<file path="config.mk">
export PLATFORM = asap7
export DESIGN_NAME = nfifo_gen
export DESIGN_NICKNAME = d
export VERILOG_FILES = /design/src/rtl/nfifo_gen.sv
export SDC_FILE = /design/constraint.sdc
export NUM_CORES = 1
export LEC_CHECK = 0
export BUFFER_PORTS_ARGS = -buffer_cell BUFx2_ASAP7_75t_R
export CAP_MARGIN = 20
export CORE_ASPECT_RATIO = 1.5
export CORE_MARGIN = 1.2
export CORE_UTILIZATION = 30
export CORNER = BC
export DETAILED_ROUTE_END_ITERATION = 16
export HOLD_SLACK_MARGIN = 15.0
export SLEW_MARGIN = 10
export SYNTH_ARGS = -nofsm -noshare
export SYNTH_HDL_FRONTEND = slang
export SYNTH_SLANG_ARGS = --single-unit
</file>
<file path="constraint.sdc">
# times in ps, capacitances in fF
create_clock -name clk -period 320 [get_ports clk]
set_input_delay 48 -clock clk [delete_from_list [all_inputs] [get_ports clk]]
set_output_delay 48 -clock clk [all_outputs]
set_load 2 [all_outputs]
</file>
<file path="src/rtl/nfifo_gen.sv">
// nfifo_gen: parametrised sample buffer with two run-time modes.
//   mode=0: handshake FIFO (push/pop, full/empty, fill count, error pulses).
//   mode=1: programmable delay line; output is the sample advanced D-1
//           advances earlier, registered one edge later (D-advance delay).
// Single clock domain, synchronous active-high reset.
module nfifo_gen #(
  parameter int WIDTH    = 12,
  parameter int DEPTH    = 16,
  parameter int AW       = 4,
  parameter int AFULL_TH = 12
) (
  input  logic             clk,
  input  logic             reset,
  input  logic             mode,
  input  logic [AW:0]      delay_sel,
  input  logic [WIDTH-1:0] datain,
  input  logic             wr_en,
  input  logic             rd_en,
  output logic [WIDTH-1:0] dataout,
  output logic             dout_valid,
  output logic             full,
  output logic             empty,
  output logic             almost_full,
  output logic [AW:0]      count,
  output logic             overflow,
  output logic             underflow
);

  localparam logic [AW:0] DEPTH_C = (AW+1)'(DEPTH);
  localparam logic [AW:0] AFULL_C = (AW+1)'(AFULL_TH);
  localparam logic [AW:0] ONE_C   = (AW+1)'(1);

  typedef enum logic {
    MODE_FIFO  = 1'b0,
    MODE_DELAY = 1'b1
  } mode_t;

  mode_t mode_q, mode_d;

  logic [WIDTH-1:0] mem [DEPTH];

  logic [AW-1:0]    wr_ptr, rd_ptr, wr_ptr_d, rd_ptr_d;
  logic [AW:0]      count_d;
  logic [WIDTH-1:0] dataout_d;
  logic             dv_d, ovf_d, unf_d;
  logic             mem_we;
  logic             mode_change;
  logic             push_ok, pop_ok;
  logic [AW:0]      d_eff;
  logic [AW-1:0]    dly_raddr;

  // Mode register: tracks the requested mode one cycle behind
  always_ff @(posedge clk) begin
    if (reset) mode_q <= mode_t'(mode);
    else       mode_q <= mode_d;
  end

  // Next mode is simply the requested mode; a mismatch marks a flush cycle
  always_comb begin
    mode_d      = mode_t'(mode);
    mode_change = (mode_d != mode_q);
  end

  // Status flags derived from the count register
  always_comb begin
    full        = (count == DEPTH_C);
    empty       = (count == '0);
    almost_full = (count >= AFULL_C);
  end

  // Effective delay: 0 behaves as 1, anything above DEPTH clamps to DEPTH
  always_comb begin
    if (delay_sel == '0)          d_eff = ONE_C;
    else if (delay_sel > DEPTH_C) d_eff = DEPTH_C;
    else                          d_eff = delay_sel;
    // D=DEPTH truncates to 0 here, giving wr_ptr+1 mod DEPTH as required
    dly_raddr = wr_ptr - d_eff[AW-1:0] + AW'(1);
  end

  // Datapath control: flush, FIFO handshake or delay-line advance
  always_comb begin
    push_ok   = 1'b0;
    pop_ok    = 1'b0;
    ovf_d     = 1'b0;
    unf_d     = 1'b0;
    dv_d      = 1'b0;
    mem_we    = 1'b0;
    dataout_d = dataout;
    count_d   = count;
    wr_ptr_d  = wr_ptr;
    rd_ptr_d  = rd_ptr;

    if (mode_change) begin
      wr_ptr_d = '0;
      rd_ptr_d = '0;
      count_d  = '0;
    end else if (mode_q == MODE_FIFO) begin
      pop_ok  = rd_en & ~empty;
      push_ok = wr_en & (~full | pop_ok);
      ovf_d   = wr_en & ~push_ok;
      unf_d   = rd_en & ~pop_ok;
      if (push_ok) begin
        mem_we   = 1'b1;
        wr_ptr_d = wr_ptr + AW'(1);
      end
      if (pop_ok) begin
        dataout_d = mem[rd_ptr];
        dv_d      = 1'b1;
        rd_ptr_d  = rd_ptr + AW'(1);
      end
      case ({push_ok, pop_ok})
        2'b10:   count_d = count + ONE_C;
        2'b01:   count_d = count - ONE_C;
        default: count_d = count;
      endcase
    end else if (wr_en) begin
      mem_we    = 1'b1;
      dataout_d = (d_eff == ONE_C) ? datain : mem[dly_raddr];
      dv_d      = (count >= (d_eff - ONE_C));
      wr_ptr_d  = wr_ptr + AW'(1);
      if (!full) count_d = count + ONE_C;
    end
  end

  // Pointer, count and output registers
  always_ff @(posedge clk) begin
    if (reset) begin
      wr_ptr     <= '0;
      rd_ptr     <= '0;
      count      <= '0;
      dataout    <= '0;
      dout_valid <= 1'b0;
      overflow   <= 1'b0;
      underflow  <= 1'b0;
    end else begin
      wr_ptr     <= wr_ptr_d;
      rd_ptr     <= rd_ptr_d;
      count      <= count_d;
      dataout    <= dataout_d;
      dout_valid <= dv_d;
      overflow   <= ovf_d;
      underflow  <= unf_d;
    end
  end

  // Storage write; reads above see the pre-write contents of the same slot
  always_ff @(posedge clk) begin
    if (!reset && mem_we) mem[wr_ptr] <= datain;
  end

endmodule

</file>
==> results.md, run 1 <==
- Max Fclk: 3410 MHz
- Final Hold Vio Count: 0
- Most frequent cells in the layout: NAND2x1 (340), OA21x2 (229), DFFHQNx1 (224)
- Grt M2 use: 0.157
- GRT overflow: 0
- Die X: 24.0 um
- Fin util: 0.321
- Non-Filler Instances: 2030
- CTS Root Cell: BUFx8
- Drt wl/cell: 2.79 um
- Power per cell area: 11800 nW/um^2
- Dpl hpwl: 4050 um
- N_diodes: 0
- Final-report setup violation count: 0
- Rows: 119
- Clk Latency, worst-skew pair: roughly 65 ps
- Avg Cell Area, Syn: 0.117 um^2
- Maximum root-to-sink buffer count: 3
- M3 Use GR: 0.186
- TritonRoute pass-1 iters: 4
- Cells after synthesis: ~1.8k
- Highest net fanout along the worst path: 19
- DP Cell Count: 1998
- Leak Pwr: between 150 and 200 nW
- Routing usage on M4: 0.00866
- Ports: 45
- Most used routing layer: M3
- H-Tree Depth: 1
- Synth Register Bits: 225
- Fin Clk Skew: 7.03 ps
- Largest net degree at the start of global routing: 49
- Vias in the first global route: ~15k
- CP Capture Type: register
- Slew HR: 0.585
- Hold WC Path Type: in -> reg
- CTS tree: done
- Synth Warn #: 1
- Post-synthesis instance area: 211 um^2
- Sequential share of the synthesized area: 0.312
- Final ANT Viol Nets: 0
- VDD IR-drop max: 8740 uV
- Area growth, synth to finish: 5.41%
- Initial drt markers: about 430
- RSZ-0062 raised after global routing: no
- Core area: 692 um^2
- Mapped Nets: 1826
- Commonest non-fill, non-tap cell in the layout: NAND2x1
- Minimum clock period: 293 ps
- Hold WS: 18.1 ps
- Worst EP required: 379 ps
- Nets@finish: roughly 1.8k
- Sinks on Clock Net: ~230
- Die ar.: 837 um^2
- Run status: finished clean
- Share of cells above drive strength 1: 0.320
- Total of cells resized after clock tree synthesis: 0
- Placed cell area: 216 um^2
- Period utilization: 0.916
- Global router's overall resource usage: 0.0778
- Slew @ Worst Pin: 133 ps
- Chip height: 34.8 um
- Number of buffers created by CTS: 13
- Port Buffer Count: 44
- Post CTS Setup Buffer Count: 0
- Routed vias/inst: 8.13
- # DRC: 0
- Max cap viols: 0
- Post-Route WL: 5670 um
- Worst-path clk slew: 17 ps
- Initial Util: 0.304
- Crit Path Category: reg -> reg
- Startpoint Class: register
- Global-route wire length before repair: 8330 um
- Via count: 16.5k
- Critical Path AT: 353 ps
- Final Max Slew Viols: 0
- Design area: between 200 and 250 um^2
- Number of library cell types mapped by synthesis: 37
- GPL Wtd Cong: 0.586
final timing paths:
kind | start | to | slack [ps] | depth (start not counted)
worst max-delay path | wr_ptr[1]$_SDFFE_PP0P_ | dataout[0]$_SDFFE_PP0P_ | 27 | 9
worst min-delay path | datain[4] | mem[3][4]$_DFFE_PP_ | 18 | 2
worst max register to register | wr_ptr[1]$_SDFFE_PP0P_ | dataout[0]$_SDFFE_PP0P_ | 27 | 9
worst min register to register | mem[9][5]$_DFFE_PP_ | mem[9][5]$_DFFE_PP_ | 45 | 2
final cells by class:
type / count / area, um^2
Fill cell: 3132 / 470
Multi-Input combinational cell: 1192 / 122
Sequential cell: 225 / 65.6
Timing Repair Buffer: 146 / 13.6
Inverter: 209 / 9.30
Tap cell: 238 / 6.94
Clock buffer: 15 / 3.88
Clock inverter: 5 / 0.802
through the flow:
stage | total power, mW | setup slack [ps] | setup TNS, ps
6_report | 2.62 | 26.7 | 0
5_1_grt | 2.68 | 22.6 | 0
4_1_cts | 2.62 | 32.9 | 0
3_5_place_dp | 1.89 | -1.46 | -2.69
3_3_place_gp | 1.89 | 0.190 | 0
2_1_floorplan | 1.80 | -17.7 | -179
state kept, by name, indices dropped and copies added (netlist names), named ones only:
name and count:
count 5, dataout 12, dout_valid 1, mem 192, mode_q 1, overflow 1, rd_ptr 4, underflow 1
wr_ptr 4
cell usage after synthesis:
cell type | n | area, um^2
AND3x2 | 1 | 0.102
INVx3 | 2 | 0.146
AND2x2 | 14 | 1.22
BUFx3 | 29 | 2.54
BUFx12f | 1 | 0.262
AO21x1 | 44 | 3.85
MAJx2 | 1 | 0.131
OA211x2 | 116 | 13.5
OA31x2 | 11 | 2.41
OR5x1 | 14 | 1.63
NAND2x1 | 340 | 29.7
AND5x1 | 23 | 2.68
OA21x2 | 229 | 23.4
AO221x1 | 78 | 11.4
AOI211x1 | 11 | 1.92
AND4x2 | 1 | 0.117
BUFx6f | 4 | 0.583
XNOR2x2 | 9 | 1.44
DFFHQNx1 | 225 | 65.6
OAI21x1 | 6 | 0.700
AO32x1 | 1 | 0.117
INVx1 | 207 | 9.05
AO31x2 | 3 | 0.700
XOR2x2 | 3 | 0.481
AOI21x1 | 3 | 0.350
AO211x2 | 1 | 0.233
AND5x2 | 1 | 0.292
OR2x2 | 12 | 1.05
OR4x1 | 20 | 2.04
AND3x1 | 80 | 7.00
FAx1 | 1 | 0.204
AND4x1 | 4 | 0.408
NOR3x1 | 2 | 0.321
BUFx4f | 6 | 0.700
NOR2x1 | 61 | 5.34
OR3x1 | 102 | 8.92
BUFx2 | 137 | 9.99
metal layers:
metal	wire length, um	share of wire
M2	1910	0.34
M3	3150	0.56
M4	410	0.072
M5	195	0.034
M6	0	0
M7	0	0
where the power goes:
part | internal (mW) | leakage, nW | switching (mW) | total (mW)
registers | 1.16 | 30.4 | 0.0721 | 1.23
clock network | 0.351 | 4.31 | 0.404 | 0.756
logic | 0.335 | 118 | 0.300 | 0.636
total | 1.85 | 153 | 0.777 | 2.62
critical path, cell delays in order (launching register included):
cell and delay [ps]:
DFFHQNx1 47, AND3x4 25, INVx4 6, AOI21x1 14, FAx1 69, BUFx6f 30
AO221x1 28, OR3x1 21, AO31x2 15, OA211x2 21
repair_timing:
| action | in CTS | in global routing |
|---|---|---|
| endpoints found under the setup margin | 0 | 0 |
| hold endpoints to repair | 10 | 0 |
| hold buffers | 12 | 0 |
cells by family after synthesis:
kind of cell / Yosys count / synth area share
adder cells (fa/ha/maj): 2 / 0.00159
AO/OA/AOI/OAI: 503 / 0.278
flip-flops: 225 / 0.312
buffers and inverters: 386 / 0.111
XOR/XNOR: 12 / 0.00914
AND/OR/NAND/NOR: 675 / 0.289
(Power assumes the default switching activity.)
==> run 2, diff against run 1 <==
Settings changed: CELL_PAD_IN_SITES_DETAIL_PLACEMENT set to 0, CELL_PAD_IN_SITES_GLOBAL_PLACEMENT set to 2, CORE_MARGIN 1.2 to not set, PLACE_DENSITY_LB_ADDON set to 0.1, REMOVE_ABC_BUFFERS set to 1.
==> run 2 against run 1 <==
Effect of this change: utilization grew 0.17 points; sequential power about the same; total power is 6.0% higher; die area is 2.8% lower; highest routed layer unchanged; design area up 0.77%; cell count is 0.54% higher; worst hold slack gained 2.3 ps; first-iteration DRC count decreased by 29%; register-to-register slack better by 6 ps; global-route usage rose by 1.7 points; wire length rose by 17%; sequential share of layout area fell by 0.22 points.
==> results.md, run 2 (synthesis gave the netlist of run 1 again) <==
- Run status: finished clean
- Min-Delay Startpoint: reset
- Worst-path clk slew: ~14 ps
- Placed cell area: 216 um^2
- M4 WL: 345 um
- Startpoint Class: register
- Crit path max-delay family: compound AO/OA/AOI/OAI gates
- Power per cell area: 12400 nW/um^2
- Worst EP required: ~380 ps
- Fillers: 3366
- Area growth, synth to finish: 6.22%
- Design area: 224 um^2
- Minimum clock period: ~290 ps
- Rows: 119
- Largest Register: mem
- Hold Buf Count CTS: 14
- Critical path origin: wr_ptr[1]$_SDFFE_PP0P_
- Fin Clk Skew: a little over 6 ps
- Crit Path Category: reg -> reg
- Chip height: ~34 um
- Largest net degree at the start of global routing: 49
- Max Fclk: approximately 3500 MHz
- Clk Latency, worst-skew pair: 67 ps
- Final Max Slew Viols: 0
- Post CTS Setup Buffer Count: 0
- Crit-path slowest cell: FAx1
- RSZ-0062 raised after global routing: no
- CTS tree: done
- Slew HR: 0.577
- CP Capture Type: register
- Final-report setup violation count: 0
- Global-route wire length before repair: 9310 um
- VDD IR-drop max: 4000 uV
- Ports: 45
- # DRC: 0
- R2R depth: 11
- Worst R2R Start: wr_ptr[1]$_SDFFE_PP0P_
- Max reg flops: 192
- M3 wire length: between 3000 and 4000 um
- Leak Pwr: 155 nW
- Drt wl/cell: 3.24 um
- Die ar.: 814 um^2
- GPL Wtd Cong: 0.582
- Routed vias/inst: 8.01
- Reg-to-reg slack, setup: 32 ps
- Worst flop-to-flop path endpoint: dataout[1]$_SDFFE_PP0P_
- Die X: 23.6 um
- Total power: 2.78 mW
- Global router's overall resource usage: 0.0947
- Nets@finish: 1817
- Dpl hpwl: 4570 um
- TritonRoute pass-1 iters: 4
- Via count: 16.3k
- Setup tns final: 0 ps
- Hold WC Path Type: in -> reg
- M2 WL: between 2000 and 3000 um
- Initial drt markers: 309
- Total of cells resized after clock tree synthesis: 0
- Worst Hold Depth: 4
- Final Hold Vio Count: 0
- CP max stage delay: 45 ps
- Max cap viols: 0
- Commonest non-fill, non-tap cell in the layout: NAND2x1
- Crit path buffers/inverters: 4
- Slew @ Worst Pin: 135 ps
- Critical Path AT: 344 ps
- Maximum root-to-sink buffer count: 3
- Final ANT Viol Nets: 0
- Initial Util: 0.303
- Number of buffers created by CTS: 15
- Most frequent cells in the layout: NAND2x1 (340), OA21x2 (229), DFFHQNx1 (223)
- Port Buffer Count: 44
- Share of cells above drive strength 1: 0.324
- N_diodes: 0
- Critical Path, Cell by Cell: BUFx3 -> AO21x1 -> AOI21x1 -> FAx1 -> BUFx6f -> INVx1 -> BUFx6f -> AO221x1 -> AO21x1 -> AND3x1 -> OA31x2
- Highest net fanout along the worst path: 13
- Regs by FF count: mem x192, dataout x12, count x5
- Core area: about 700 um^2
- GRT overflow: 0
- Vias in the first global route: 14.3k
- Sinks on Clock Net: 225
- Hold worst-path end: dout_valid$_SDFF_PP0_
- Hold WS: 20.3 ps
- Period utilization: 0.898
- H-Tree Depth: 1
- Post-Route WL: 6610 um
- CTS Root Cell: BUFx8
[run 2: worst max path at each step]
stage	to	cells after the start
4_1_cts	dataout[2]$_SDFFE_PP0P_	11
6_report	dataout[1]$_SDFFE_PP0P_	11
3_3_place_gp	dataout[9]$_SDFFE_PP0P_	12
3_5_place_dp	dataout[3]$_SDFFE_PP0P_	12
2_1_floorplan	dataout[1]$_SDFFE_PP0P_	8
5_1_grt	dataout[2]$_SDFFE_PP0P_	11
[run 2: worst reg2reg max path, stage by stage (launching register included)]
cell and delay, ps:
DFFHQNx1 41, BUFx3 23, AO21x1 24, AOI21x1 15, FAx1 45, BUFx6f 25, INVx1 14, BUFx6f 18
AO221x1 22, AO21x1 12, AND3x1 19, OA31x2 22
[run 2: layout make-up]
class                           count  area (um^2)  area share
Multi-Input combinational cell   1192          122       0.544
Timing Repair Buffer              151         14.1      0.0630
Clock inverter                      3        0.627     0.00280
Tap cell                          238         6.94      0.0310
Sequential cell                   225         65.7       0.294
Clock buffer                       23         5.44      0.0243
Inverter                          209         9.21      0.0412
[run 2: through the flow]
stage / utilization / std cells / setup WS [ps]
2_1_floorplan: - / 1626 / -457
3_3_place_gp: 0.312 / 2000 / -2.61
3_5_place_dp: 0.312 / 2000 / -1.29
4_1_cts: 0.322 / 2040 / 31.2
5_1_grt: 0.322 / 2041 / 19.9
6_report: 0.322 / 2041 / 32.5
[run 2: where the power goes]
group / switching (mW) / total (mW) / internal, mW
logic: 0.307 / 0.643 / 0.335
clock network: 0.427 / 0.905 / 0.478
registers: 0.0706 / 1.23 / 1.16
total: 0.805 / 2.78 / 1.97
[run 2: routing by layer]
metal  vias up  part of all wire  global-route usage
M6           0                 0                   0
M3         676              0.53               0.215
M4          75             0.052              0.0114
M7           -                 0                   0
M2        9430              0.40               0.214
M5           0             0.016              0.0133
M1        6163                 -                   -
